### src/rtl/instruction_fetch.sv
// Fetch stage: owns the PC, addresses program memory, and captures the returned word into the IR for decode.
// Latency: an instruction is valid one edge after it is addressed; a branch target is valid two edges after branch_en.
// Backpressure: ir_valid && !ir_ready freezes the PC and the IR; branch_en flushes the IR regardless of ir_ready.
module instruction_fetch #(
  parameter int ADDR_WIDTH  = 8,
  parameter int INSTR_WIDTH = 16,
  parameter logic [INSTR_WIDTH-1:0] NULL_INSTR = {INSTR_WIDTH{1'b1}}
) (
  input  logic                   clk,
  input  logic                   rst,
  output logic [ADDR_WIDTH-1:0]  pm_addr,
  input  logic [INSTR_WIDTH-1:0] pm_data,
  output logic [INSTR_WIDTH-1:0] ir,
  output logic [ADDR_WIDTH-1:0]  ir_pc,
  output logic                   ir_valid,
  input  logic                   ir_ready,
  input  logic                   branch_en,
  input  logic [ADDR_WIDTH-1:0]  branch_addr,
  output logic                   halted
);

  typedef enum logic {
    FETCH = 1'b0,
    HALT  = 1'b1
  } state_t;

  state_t                 state_q, state_d;
  logic [ADDR_WIDTH-1:0]  pc_q, pc_d;
  logic [INSTR_WIDTH-1:0] ir_q, ir_d;
  logic [ADDR_WIDTH-1:0]  ir_pc_q, ir_pc_d;
  logic                   ir_valid_q, ir_valid_d;
  logic                   halted_q, halted_d;
  logic                   load;

  // A new word is taken only when the IR slot is free or being drained this cycle.
  assign load = (state_q == FETCH) && (!ir_valid_q || ir_ready) && !branch_en;

  // Next-state logic: branch redirect outranks everything; HALT waits for a branch.
  always_comb begin
    state_d    = state_q;
    pc_d       = pc_q;
    ir_d       = ir_q;
    ir_pc_d    = ir_pc_q;
    ir_valid_d = ir_valid_q;
    halted_d   = halted_q;

    if (branch_en) begin
      pc_d       = branch_addr;
      ir_valid_d = 1'b0;
      state_d    = FETCH;
      halted_d   = 1'b0;
    end else if (state_q == HALT) begin
      ir_valid_d = 1'b0;
      halted_d   = 1'b1;
    end else if (load) begin
      if (pm_data == NULL_INSTR) begin
        // The null word is never handed to decode; the PC parks on it.
        ir_valid_d = 1'b0;
        state_d    = HALT;
        halted_d   = 1'b1;
      end else begin
        ir_d       = pm_data;
        ir_pc_d    = pc_q;
        ir_valid_d = 1'b1;
        pc_d       = pc_q + ADDR_WIDTH'(1);
      end
    end
  end

  // State and datapath registers with asynchronous clear.
  always_ff @(posedge clk or posedge rst) begin
    if (rst) begin
      state_q    <= FETCH;
      pc_q       <= '0;
      ir_q       <= '0;
      ir_pc_q    <= '0;
      ir_valid_q <= 1'b0;
      halted_q   <= 1'b0;
    end else begin
      state_q    <= state_d;
      pc_q       <= pc_d;
      ir_q       <= ir_d;
      ir_pc_q    <= ir_pc_d;
      ir_valid_q <= ir_valid_d;
      halted_q   <= halted_d;
    end
  end

  assign pm_addr  = pc_q;
  assign ir       = ir_q;
  assign ir_pc    = ir_pc_q;
  assign ir_valid = ir_valid_q;
  assign halted   = halted_q;

endmodule

### config.mk
export PLATFORM = ihp-sg13g2
export DESIGN_NAME = instruction_fetch
export DESIGN_NICKNAME = d
export VERILOG_FILES = /design/src/rtl/instruction_fetch.sv
export SDC_FILE = /design/constraint.sdc
export NUM_CORES = 1
export LEC_CHECK = 0
export BUFFER_PORTS_ARGS = -buffer_cell sg13g2_buf_2
export CAP_MARGIN = 20
export CELL_PAD_IN_SITES_DETAIL_PLACEMENT = 0
export CELL_PAD_IN_SITES_GLOBAL_PLACEMENT = 2
export CORE_UTILIZATION = 34
export CTS_BUF_LIST = sg13g2_buf_2
export CTS_CLUSTER_DIAMETER = 50
export DETAILED_ROUTE_END_ITERATION = 7
export GPL_ROUTABILITY_DRIVEN = 1
export GPL_TIMING_DRIVEN = 1
export PLACE_DENSITY = 0.9
export SLEW_MARGIN = 10
export SYNTH_ARGS = -nofsm -noshare
export SYNTH_HDL_FRONTEND = slang
export SYNTH_SLANG_ARGS = --single-unit
### constraint.sdc
create_clock -name clk -period 1.2 [get_ports clk]
set_clock_uncertainty 0.15 [all_clocks]
set_input_delay 0 -clock clk [delete_from_list [all_inputs] [get_ports clk]]
set_output_delay 0 -clock clk [all_outputs]
set_load 0.02 [all_outputs]
==> Yosys cells after proc, flatten, opt, wreduce, memory -nomap -nowiden <==
Cells that the tools add are included.
{ "word_totals": {"ff_bits": 35, "latchBits": 0, "ramBits": 0, "mem_bits_ro": 0, "in_bits": 28, "out_inout_bits": 34, "mem_count": 0} }
{ "op_classes": {"n_addsub": 1, "n_mul": 0, "div": 0, "n_lt_le_gt_ge": 0, "eq_ne": 3, "shifts": 0, "muxes": 16, "bitwise_logic": 3, "n_reduce_logical": 11} }
{ "ops": {"columns": ["cell", "count"], "rows": [
  ["$mux 8", 4],
  ["$eq 16x16->1 const B", 1],
  ["$mux 1", 12],
  ["$add 8x1->8 const B", 1],
  ["$reduce_bool 3->1", 2],
  ["$ne 2x2->1 const B", 2],
  ["$reduce_and 4->1", 1],
  ["$not 1->1", 3],
  ["$reduce_and 3->1", 1],
  ["$logic_and 1x1->1", 2],
  ["$logic_not 1->1", 2],
  ["$reduce_and 2->1", 1],
  ["$reduce_bool 2->1", 1],
  ["$logic_or 1x1->1", 1]
]} }

==> Logic depth before layout (Yosys ltp) <==
Gate-level depths: netlist of run 1.
{ "depth": {"word_depth": 7, "ltp_mapped": 6, "depth_no_buf": 4} }

==> Worst setup path before layout of run 1 <==
Ideal clock, no wire load.
{ "synth_timing": {"kind": "flip-flop to flip-flop", "from": "register pc_q[0], in the netlist pm_addr[0]", "to": "register pc_q[6], in the netlist pm_addr[6]", "setup_time_ns": 0.120, "arrival_ns": 0.937, "required_time_ns": 0.930, "setup_slack_ns": -0.006, "path_stages_with_launch": 5, "path_cell_list": "dfrbpq_1 -> nand4_1 -> or4_1 -> or4_1 -> nand3_1"} }
{ "synth_via": {"elab_chain_cells": 5} }
{ "synth_rtl": {"columns": ["item", "line", "rtl"], "rows": [
  ["start: declaration", "28", "logic [ADDR_WIDTH-1:0] pc_q, pc_d;"],
  ["start signal: assignment", "81", "pc_q <= pc_d;"],
  ["$add 8x1->8", "65", "pc_d = pc_q + ADDR_WIDTH'(1);"],
  ["$mux 8", "56", "if (pm_data == NULL_INSTR) begin"],
  ["$mux 8", "55", "end else if (load) begin"],
  ["$mux 8", "52", "end else if (state_q == HALT) begin"],
  ["$mux 8", "47", "if (branch_en) begin"]
]} }
Every way passes these cells. The select of a mux whose other input is x is not followed.
A chain may end at the register's enable or synchronous reset.

==> Worst setup path in the final report of run 1 <==
{ "layout_timing": {"from": "input pm_data[7]", "to": "register ir_valid_q, in the netlist ir_valid"} }
{ "layout_via": {"elab_chain_cells": 5} }
{ "layout_rtl": {"columns": ["item", "line", "rtl"], "rows": [
  ["start: declaration", "12", "input logic [INSTR_WIDTH-1:0] pm_data,"],
  ["$eq 16x16->1", "56", null],
  ["$mux 1", "56", null],
  ["$mux 1", "55", null],
  ["$mux 1", "52", null],
  ["$mux 1", "47", null],
  ["end signal: assignment", "84", "ir_valid_q <= ir_valid_d;"],
  ["end: declaration", "31", "logic ir_valid_q, ir_valid_d;"]
]} }
Every way passes these cells. The select of a mux whose other input is x is not followed.

==> metrics.txt, run 1 <==
IR Drop Worst-Case VDD 12,300 uV; area of all sequential standard cells 1710 sq um; most frequent cells in the layout 71 x buf_2, 35 x dfrbpq_1, 28 x dlygate4sd3_1, 26 x buf_1, 22 x mux2_1; Vias per Instance 5.49; sequential element share of the synthesized area 57.8%; Worst path max stage delay 370 ps; placeable core region 8450 sq um; I/O pin cnt 62; total via count in the routed design 1,471; GP Congestion 0.496; number of iterations in the first detailed-routing pass 4; remaining number of nets flagged by the antenna check after routing 0; number of buffers and inverters on the critical path 4; highest routing layer actually used Metal5; area delta synth->final 42.8%; CTS buffer count 9; post-DP HPWL 5110 um; Clock H-tree levels 3; logic gate share of total power 19.7%; Inserted Diodes 0; Highest Clock Rate 0.837 GHz; number of endpoints failing setup at the final stage 0; final design utilization 50.1%; Crit path depth 8; routed wl Metal4 133 um; total net switching power 0.581 mW; total DRC errors in the routed layout 0; standard-cell rows 24; fraction of the cycle the final worst path needs 99.6%; Vert. Die Dim 128 um; max-fanout violation count 0; routed wl Metal3 3440 um; fraction of layout cells with a size suffix above 1 29.5%; cell-internal power 2.18 mW; fraction of power spent switching nets 21.1%; Synth Net Count 171; count of buffers from port buffering 61; Lkg Pwr 295 nW; detailed-route wire length 6700 um; Final Hold Viols 0; worst min path class input port to flip-flop; startpoint types input port; worst endpoint data arrival time 1180 ps; Pwr Density 651 nW/um^2; initial antenna violation count 0; insertion delay of the later-clocked pin in the worst-skew pair 250 ps; Routed WL per cell 25.0 um; setup repair after global routing missed its margin true; fillcell total 482; sequential cell fraction of total power 65.3%; top fanout value on the critical path 8; clock-pin slew reported for the worst setup and hold paths after clock tree synthesis 60 ps; leading cell type in the layout, fill and taps excluded buf_2; critical path's top delay family buffers and inverters; area of the die 16,500 sq um; clock root buffer master buf_2; Slew HR 90.2%; number of maximum-capacitance constraint violations 0; # nets final 293; first-pass GRT wire length 10,400 um; flip-flop and latch count after synthesis 35; Mapped Avg Cell Area 20.7 sq um; vias in the first global route 1,611; starting utilization of the core area 35.1%; WL Metal2 3130 um; run status finished clean; number of tapcells 0; library cell contributing the largest single delay on the critical path dlygate4sd3_1; cell area after synthesis 2960 sq um; number of instances in the synthesized netlist 143; maximum count of clock buffers along a single path 2; number of stages on the worst hold path 6; critical path type input port to flip-flop; number of warnings printed during yosys synthesis 1; required time reported for the critical path endpoint 1190 ps; Total Routing Usage GR 5.89%; count of distinct cell types in the synthesized netlist 26; Worst Tran Pin Value 245 ps; multi-input logic area 1140 sq um; total chip power 2.76 mW; number of sinks on the clock net 35; type of element capturing the critical path flip-flop; path depth of the worst reg2reg path 4; CTS tree done; GR Overflow Total 0; width of the die 128 um; fraction of power consumed by the clock network 15.1%; number of slew-limit violations in the final report 0; list of cells traversed by the critical path buf_2 -> nand4_1 -> buf_1 -> nor4_2 -> buf_8 -> a21oi_2 -> nor2b_1 -> dlygate4sd3_1; maximum number of pins on one net before global-route repair 9; DR iter-0 viols 65; Tmin final 1200 ps
-- layout make-up --
cell class                 instances  share of cell area, %
timing repair buffer             117                   29.1
multi-input combinational         94                   26.8
clock buffer                       9                   1.93
clock inverter                     5                  0.643
sequential                        35                   40.5
inverter                           8                   1.03
-- metrics by stage --
stage / instances / instance area (sq um) / setup TNS, ps / setup WS (ps) / hold slack (ps)
after CTS: 267 / 4210 / 0 / 18.8 / 3.07
after global placement: 225 / 3650 / 0 / 45.3 / 17.6
after detailed placement: 225 / 3650 / 0 / 5.75 / 18.8
after floorplan: 143 / 2970 / 0 / 8.64 / -42.2
after global routing: 268 / 4230 / -48.2 / -48.2 / 4.60
final: 268 / 4230 / 0 / 4.70 / 14.0
-- tightest hold or removal path: stages --
cell     delay, ps
buf_2           60
nand4_1         60
nor4_2          50
buf_8           90
a21oi_2         90
nor2_1          40
-- registers in the layout, summed over array words and instances, names as in the netlist --
| signal | count |
|---|---|
| ir | 16 |
| ir_pc | 8 |
| pm_addr | 8 |
| halted | 1 |
| ir_valid | 1 |
| state_q | 1 |
-- layer usage --
| layer | global-route usage (%) | vias to the layer above |
|---|---|---|
| Metal1 | - | 792 |
| Metal2 | 14.2 | 655 |
| Metal3 | 9.85 | 22 |
| Metal4 | 0 | 2 |
| Metal5 | 0 | - |
-- repair_timing --
| action | CTS | global route |
|---|---|---|
| hold buffers | 28 | 0 |
| hold endpoints to repair | 30 | 0 |
| setup endpoints to repair | 0 | 25 |
| setup buffers | 0 | 1 |
| resized for setup | 0 | 2 |
-- Yosys cell counts --
cell type / instances / area, sq um
dfrbpq_1: 35 / 1710
mux2_1: 22 / 399
nand3_1: 14 / 127
inv_1: 8 / 43.5
nor3_1: 7 / 63.5
nor2_1: 6 / 43.5
o21ai_1: 6 / 54.4
nand4_1: 5 / 54.4
nor2b_1: 5 / 45.4
a21oi_1: 4 / 36.3
a22oi_1: 4 / 43.4
nand2_1: 4 / 29.0
nand2b_1: 4 / 36.3
or4_1: 4 / 58.1
buf_4: 2 / 29.0
buf_8: 2 / 47.2
nor4_1: 2 / 21.8
a21o_1: 1 / 12.7
a21oi_2: 1 / 14.5
and2_1: 1 / 9.07
buf_1: 1 / 7.26
buf_2: 1 / 9.07
mux2_2: 1 / 20.0
nand2_2: 1 / 10.9
nor4_2: 1 / 21.8
or3_1: 1 / 12.7
-- power groups by stage --
| stage | clock network [mW] | registers (mW) | logic [mW] |
|---|---|---|---|
| global placement | 0 | 1.82 | 0.491 |
| detailed placement | 0 | 1.82 | 0.490 |
| floorplan | 0 | 1.92 | 0.172 |
| finish | 0.416 | 1.80 | 0.542 |
| global route | 0.497 | 1.81 | 0.589 |
| CTS | 0.435 | 1.80 | 0.547 |
-- path summary, 6_finish.rpt --
check	from	end	slack [ps]
max in group asynchronous	rst	pm_addr[3]$_DFFE_PP0P_	260
worst max-delay path	pm_data[7]	ir_valid$_DFFE_PP0P_	5
worst max register to register	pm_addr[2]$_DFFE_PP0P_	pm_addr[6]$_DFFE_PP0P_	40
min in group asynchronous	rst	ir[2]$_DFFE_PP0P_	320
worst min-delay path	pm_data[12]	state_q$_DFF_PP0_	10
worst min register to register	halted$_DFFE_PP0P_	halted$_DFFE_PP0P_	140
-- cells by family after synthesis --
| group | Yosys count | synth area share, % |
|---|---|---|
| buf+inv | 14 | 4.59 |
| mux | 23 | 14.1 |
| simple gates | 55 | 18.0 |
| compound gates | 16 | 5.44 |
| flops | 35 | 57.8 |
Power figures use the tool's default switching activity.
==> run 2, diff against run 1 <==
--- a/config.mk
+++ b/config.mk
@@ -15,7 +15,7 @@
 export DETAILED_ROUTE_END_ITERATION = 7
 export GPL_ROUTABILITY_DRIVEN = 1
 export GPL_TIMING_DRIVEN = 1
-export PLACE_DENSITY = 0.9
+export PLACE_DENSITY = 0.87
 export SLEW_MARGIN = 10
 export SYNTH_ARGS = -nofsm -noshare
 export SYNTH_HDL_FRONTEND = slang
==> run 2 against run 1 <==
  * Maximum frequency rose by 5.4%
  * Combinational power rose by 1%
  * Wire length rose by 5.5%
  * First-iteration DRC count rose by 23%
  * Largest power group unchanged
==> metrics.txt, run 2 (same netlist as run 1, synthesis figures left out) <==
run status finished clean; area delta synth->final 44.2%; Highest Clock Rate 0.881 GHz; count of buffers from port buffering 61; fraction of layout cells with a size suffix above 1 30.1%; CTS buffer count 9; required time reported for the critical path endpoint 1170 ps; top fanout value on the critical path 5; number of sinks on the clock net 35; width of the die 128 um; most frequent cells in the layout 70 x buf_2, 35 x dfrbpq_1, 28 x dlygate4sd3_1, 22 x mux2_1, 20 x buf_1; buffer count from post-CTS setup fixing 0; number of tapcells 0; CTS tree done; startpoint types flip-flop; critical path type flip-flop to flip-flop; # nets final 291; clock-pin slew reported for the worst setup and hold paths after clock tree synthesis 60 ps; I/O pin cnt 62; Pwr Density 650 nW/um^2; Vert. Die Dim 128 um; remaining number of nets flagged by the antenna check after routing 0; worst endpoint data arrival time 1110 ps; fraction of the cycle the final worst path needs 94.5%; maximum number of pins on one net before global-route repair 9; standard-cell rows 24; area of the die 16,500 sq um; number of iterations in the first detailed-routing pass 4; Inserted Diodes 0; GP Congestion 0.534; Lkg Pwr 293 nW; total via count in the routed design 1,470; maximum count of clock buffers along a single path 2; Final Hold Viols 0; Routed WL per cell 26.6 um; first-pass GRT wire length 10,700 um; placeable core region 8450 sq um; fillcell total 475; leading cell type in the layout, fill and taps excluded buf_2; GR Overflow Total 0; total DRC errors in the routed layout 0; vias in the first global route 1,581; IR Drop Worst-Case VDD 4860 uV; setup repair after global routing missed its margin false; detailed-route wire length 7070 um; Slew HR 90.6%; post-DP HPWL 5180 um; Clock H-tree levels 3; Worst Tran Pin Value 235 ps; Total Routing Usage GR 6.08%; initial antenna violation count 0; number of maximum-capacitance constraint violations 0; number of slew-limit violations in the final report 0; max-fanout violation count 0; starting utilization of the core area 35.1%; total chip power 2.78 mW; clock root buffer master buf_2; worst min path class input port to flip-flop; setup tns final 0 ps; max FFs per register 16; number of endpoints failing setup at the final stage 0; insertion delay of the later-clocked pin in the worst-skew pair 250 ps; type of element capturing the critical path flip-flop; Vias per Instance 5.53; Tmin final 1130 ps; DR iter-0 viols 80
==> run 2: per-layer routing <==
metal   global-route usage (%)  wire (um)
Metal5                       0          0
Metal4                       0         60
Metal3                    10.6       3480
Metal2                    14.0       3530
==> run 2: what timing repair did <==
item	CTS	global route
setup endpoints to repair	0	24
hold buffers	28	1
resized for setup	0	10
endpoints found under the hold margin	31	1
==> run 2: stage by stage <==
stage	cell area (sq um)	util [%]	instances	hold slack, ps	setup slack [ps]
3_3_place_gp	3650	43.1	224	52.5	38.7
3_5_place_dp	3650	43.1	224	49.1	14.7
5_1_grt	4280	50.6	266	65.3	3.54
6_report	4280	50.6	266	65.6	65.5
2_1_floorplan	2970	-	143	-42.2	8.64
4_1_cts	4210	49.8	266	46.6	12.4
==> run 2: worst paths after layout <==
check	from	end	slack [ps]	cells after the start
max	ir_valid$_DFFE_PP0P_	ir_pc[7]$_DFFE_PP0P_	70	5
min	pm_data[9]	state_q$_DFF_PP0_	70	7
max reg2reg	ir_valid$_DFFE_PP0P_	ir_pc[7]$_DFFE_PP0P_	70	5
min reg2reg	halted$_DFFE_PP0P_	halted$_DFFE_PP0P_	150	2
max in group asynchronous	rst	pm_addr[0]$_DFFE_PP0P_	260	4
min in group asynchronous	rst	ir_pc[1]$_DFFE_PP0P_	330	3
==> run 2: final cells by class <==
cell class	instances	area (sq um)	area share, %
clock buffers	9	81.6	1.91
clock inverters	5	27.2	0.636
inverters	8	43.5	1.02
multi-input cells	94	1120	26.2
flip-flops and latches	35	1710	40.1
repair buffers	115	1290	30.1
==> run 2: critical path: stages, from the launching register on <==
cell and delay, ps:
dfrbpq_1 200, nor2b_1 120, nor3_2 120, nand2_2 160
buf_8 130, mux2_1 130
==> run 2: where the power goes <==
group	internal, mW	switching (mW)
registers	1.74	0.0629
logic	0.283	0.266
clock network	0.160	0.263
total	2.19	0.592
==> run 3, diff against run 2 <==
--- a/config.mk
+++ b/config.mk
@@ -5,17 +5,18 @@
 export SDC_FILE = /design/constraint.sdc
 export NUM_CORES = 1
 export LEC_CHECK = 0
+export ABC_AREA = 1
 export BUFFER_PORTS_ARGS = -buffer_cell sg13g2_buf_2
 export CAP_MARGIN = 20
 export CELL_PAD_IN_SITES_DETAIL_PLACEMENT = 0
 export CELL_PAD_IN_SITES_GLOBAL_PLACEMENT = 2
-export CORE_UTILIZATION = 34
+export CORE_UTILIZATION = 33
 export CTS_BUF_LIST = sg13g2_buf_2
 export CTS_CLUSTER_DIAMETER = 50
 export DETAILED_ROUTE_END_ITERATION = 7
 export GPL_ROUTABILITY_DRIVEN = 1
 export GPL_TIMING_DRIVEN = 1
-export PLACE_DENSITY = 0.87
+export PLACE_DENSITY = 0.86
 export SLEW_MARGIN = 10
 export SYNTH_ARGS = -nofsm -noshare
 export SYNTH_HDL_FRONTEND = slang
==> run 3 against run 2 <==
  * Sequential share of layout area is 1.7 points higher
  * Area after synthesis fell by 2.9%
  * Register-to-register slack about the same
  * Wire length fell by 11%
  * Largest cell class unchanged
==> metrics.txt, run 3 <==
parity-gate share of the synthesized area counting xor and xnor cells 0.504%; total via count in the routed design 1,323; library cell contributing the largest single delay on the critical path dlygate4sd3_1; Vias per Instance 4.96; clock root buffer master buf_2; Commonest cells post-synth 35 x dfrbpq_1, 28 x nand2_1, 19 x mux2_1; number of endpoints failing setup at the final stage 0; IR Drop Worst-Case VDD 4730 uV; r2r startpoint state_q$_DFF_PP0_; I/O pin cnt 62; required time reported for the critical path endpoint 1180 ps; critical path's top delay family buffers and inverters; max FFs per register 16; placeable core region 8450 sq um; Tmin final 1150 ps; flip-flop and latch count after synthesis 35; Inserted Diodes 0; Reg-to-Reg End ir_pc[3]$_DFFE_PP0P_; # nets final 292; max-fanout violation count 0; remaining number of nets flagged by the antenna check after routing 0; first-pass GRT wire length 9570 um; setup tns final 0 ps; standard-cell rows 24; post-DP HPWL 4650 um; routed wl Metal3 3080 um; number of maximum-capacitance constraint violations 0; number of slew-limit violations in the final report 0; hold path startpoint branch_addr[3]; Slew HR 91.4%; Clock H-tree levels 3; simple-gate area share of the yosys netlist 19.7%; insertion delay of the later-clocked pin in the worst-skew pair 250 ps; GR Overflow Total 0; clock-pin slew reported for the worst setup and hold paths after clock tree synthesis 60 ps; top-count cell post-synth dfrbpq_1; area share of the largest cell type after synthesis 59.5%; count of distinct cell types in the synthesized netlist 21; number of warnings printed during yosys synthesis 1; total chip power 2.90 mW; top fanout value on the critical path 7; multiplexer area fraction after synthesis 12.0%; Worst Tran Pin Value 215 ps; total DRC errors in the routed layout 0; routed wl Metal4 26 um; Highest Clock Rate 0.873 GHz; maximum count of clock buffers along a single path 2; Worst path max stage delay 360 ps; number of stages on the worst hold path 4; worst endpoint data arrival time 1120 ps; cell taking the most area after synthesis dfrbpq_1; number of instances in the synthesized netlist 148; critical path type input port to flip-flop; initial antenna violation count 0; Pwr Density 706 nW/um^2; largest family of logic cells by synthesized area simple AND/OR/NAND/NOR gates; Lkg Pwr 295 nW; DR iter-0 viols 50; CTS buffer count 9; setup repair after global routing missed its margin true; WL Metal2 3160 um; area delta synth->final 42.3%; fraction of the cycle the final worst path needs 95.4%; Routed WL per cell 23.5 um; leading cell type in the layout, fill and taps excluded buf_2; sequential element share of the synthesized area 59.5%; width of the die 128 um; final cell count without fillers 267; reg-to-reg slack, setup 60 ps; number of tapcells 0; Vert. Die Dim 128 um; starting utilization of the core area 34.1%; fraction of layout cells with a size suffix above 1 31.5%; Mapped Avg Cell Area 19.5 sq um; final design utilization 48.5%; Worst path most repeated cell nor2_1; Cells after DPL 222; Total Routing Usage GR 5.53%; vias in the first global route 1,478; list of cells traversed by the critical path dlygate4sd3_1 -> buf_2 -> nor2_1 -> inv_1 -> nor2_1 -> nor2b_2 -> buf_4 -> buf_1 -> nor2_1 -> a21oi_1; path depth of the worst reg2reg path 8; type of element capturing the critical path flip-flop; cell area after synthesis 2880 sq um; post-synthesis compound-gate area fraction 3.15%; run status finished clean; number of iterations in the first detailed-routing pass 4; most frequent cells in the layout 74 x buf_2, 35 x dfrbpq_1, 29 x dlygate4sd3_1, 28 x nand2_1, 19 x mux2_1; Synth Net Count 176; maximum number of pins on one net before global-route repair 9; worst min path class input port to flip-flop; Post-synth top flop dfrbpq_1; area of the die 16,500 sq um; Final Hold Viols 0; count of buffers from port buffering 61; largest cells by area after synthesis dfrbpq_1 60%, mux2_1 12%, nand2_1 7.1%; startpoint types input port; number of buffers and inverters on the critical path 5; CTS tree done; GP Congestion 0.514; detailed-route wire length 6270 um; number of sinks on the clock net 35; Hold Crit Endpoint pm_addr[3]$_DFFE_PP0P_
run 3: cell types whose count changed in the layout (fill, tap and decap cells not counted), sizes merged, moves of 4 or more:
cell,change
o21ai,-4
nand4,-4
nor3,-5
a22oi,-4
nand2,+26
mux2,-4
nor2,+9
or4,-4
buf,-5
run 3: what timing repair did:
action / CTS / global route
setup endpoints to repair: 0 / 25
gates resized for setup: 0 / 4
hold buffers: 29 / 0
setup buffers: 0 / 2
endpoints found under the hold margin: 28 / 0
run 3: final cells by class:
class                   instances  area [sq um]
fillers                       515          4350
flip-flops and latches         35          1710
clock inverters                 5          27.2
clock buffers                   9          81.6
repair buffers                110          1200
inverters                      10          54.4
multi-input cells              98          1020
run 3: power breakdown:
group | switching [mW] | total, mW | internal, mW
Sequential | 0.0737 | 1.87 | 1.79
Clock | 0.267 | 0.427 | 0.160
Combinational | 0.299 | 0.601 | 0.302
run 3: cells by family after synthesis:
logic type | after synthesis
simple gates | 68
flops | 35
mux | 19
buf+inv | 15
compound gates | 10
xor+xnor | 1
run 3: per-layer routing:
layer	track usage, %	share of wire, %	vias to the layer above
Metal3	9.34	49	3
Metal2	13.2	50	570
Metal4	0	0.41	0
Metal5	0	0	-
Metal1	-	-	750
run 3: worst max-delay path by stage:
| stage | from | slack [ps] | to | depth (start not counted) |
|---|---|---|---|---|
| after global placement | state_q$_DFF_PP0_ | 90 | ir[5]$_DFFE_PP0P_ | 6 |
| after global routing | state_q$_DFF_PP0_ | -30 | ir_pc[3]$_DFFE_PP0P_ | 8 |
| final | branch_en | 50 | ir_pc[3]$_DFFE_PP0P_ | 10 |
| after floorplan | pm_addr[0]$_DFFE_PP0P_ | 90 | pm_addr[7]$_DFFE_PP0P_ | 6 |
| after detailed placement | state_q$_DFF_PP0_ | 40 | ir[5]$_DFFE_PP0P_ | 6 |
| after CTS | branch_en | 10 | ir[5]$_DFFE_PP0P_ | 8 |
run 3: per-stage QoR:
| stage | hold WS, ps | worst slack, ps | cell area, sq um |
|---|---|---|---|
| after floorplan | -23.0 | 85.7 | 2880 |
| after global placement | 44.4 | 85.4 | 3470 |
| after detailed placement | 46.3 | 39.9 | 3470 |
| after CTS | 145 | 10.1 | 4060 |
| after global routing | 125 | -31.6 | 4100 |
| final | 150 | 54.9 | 4100 |
run 3: worst register-to-register path, delay by kind of cell (launching register included):
| family | cells | stage delay [ps] |
|---|---|---|
| AOI/OAI and AO/OA | 1 | 60 |
| DFF | 1 | 180 |
| buffers and inverters | 3 | 290 |
| and+or+nand+nor | 4 | 310 |
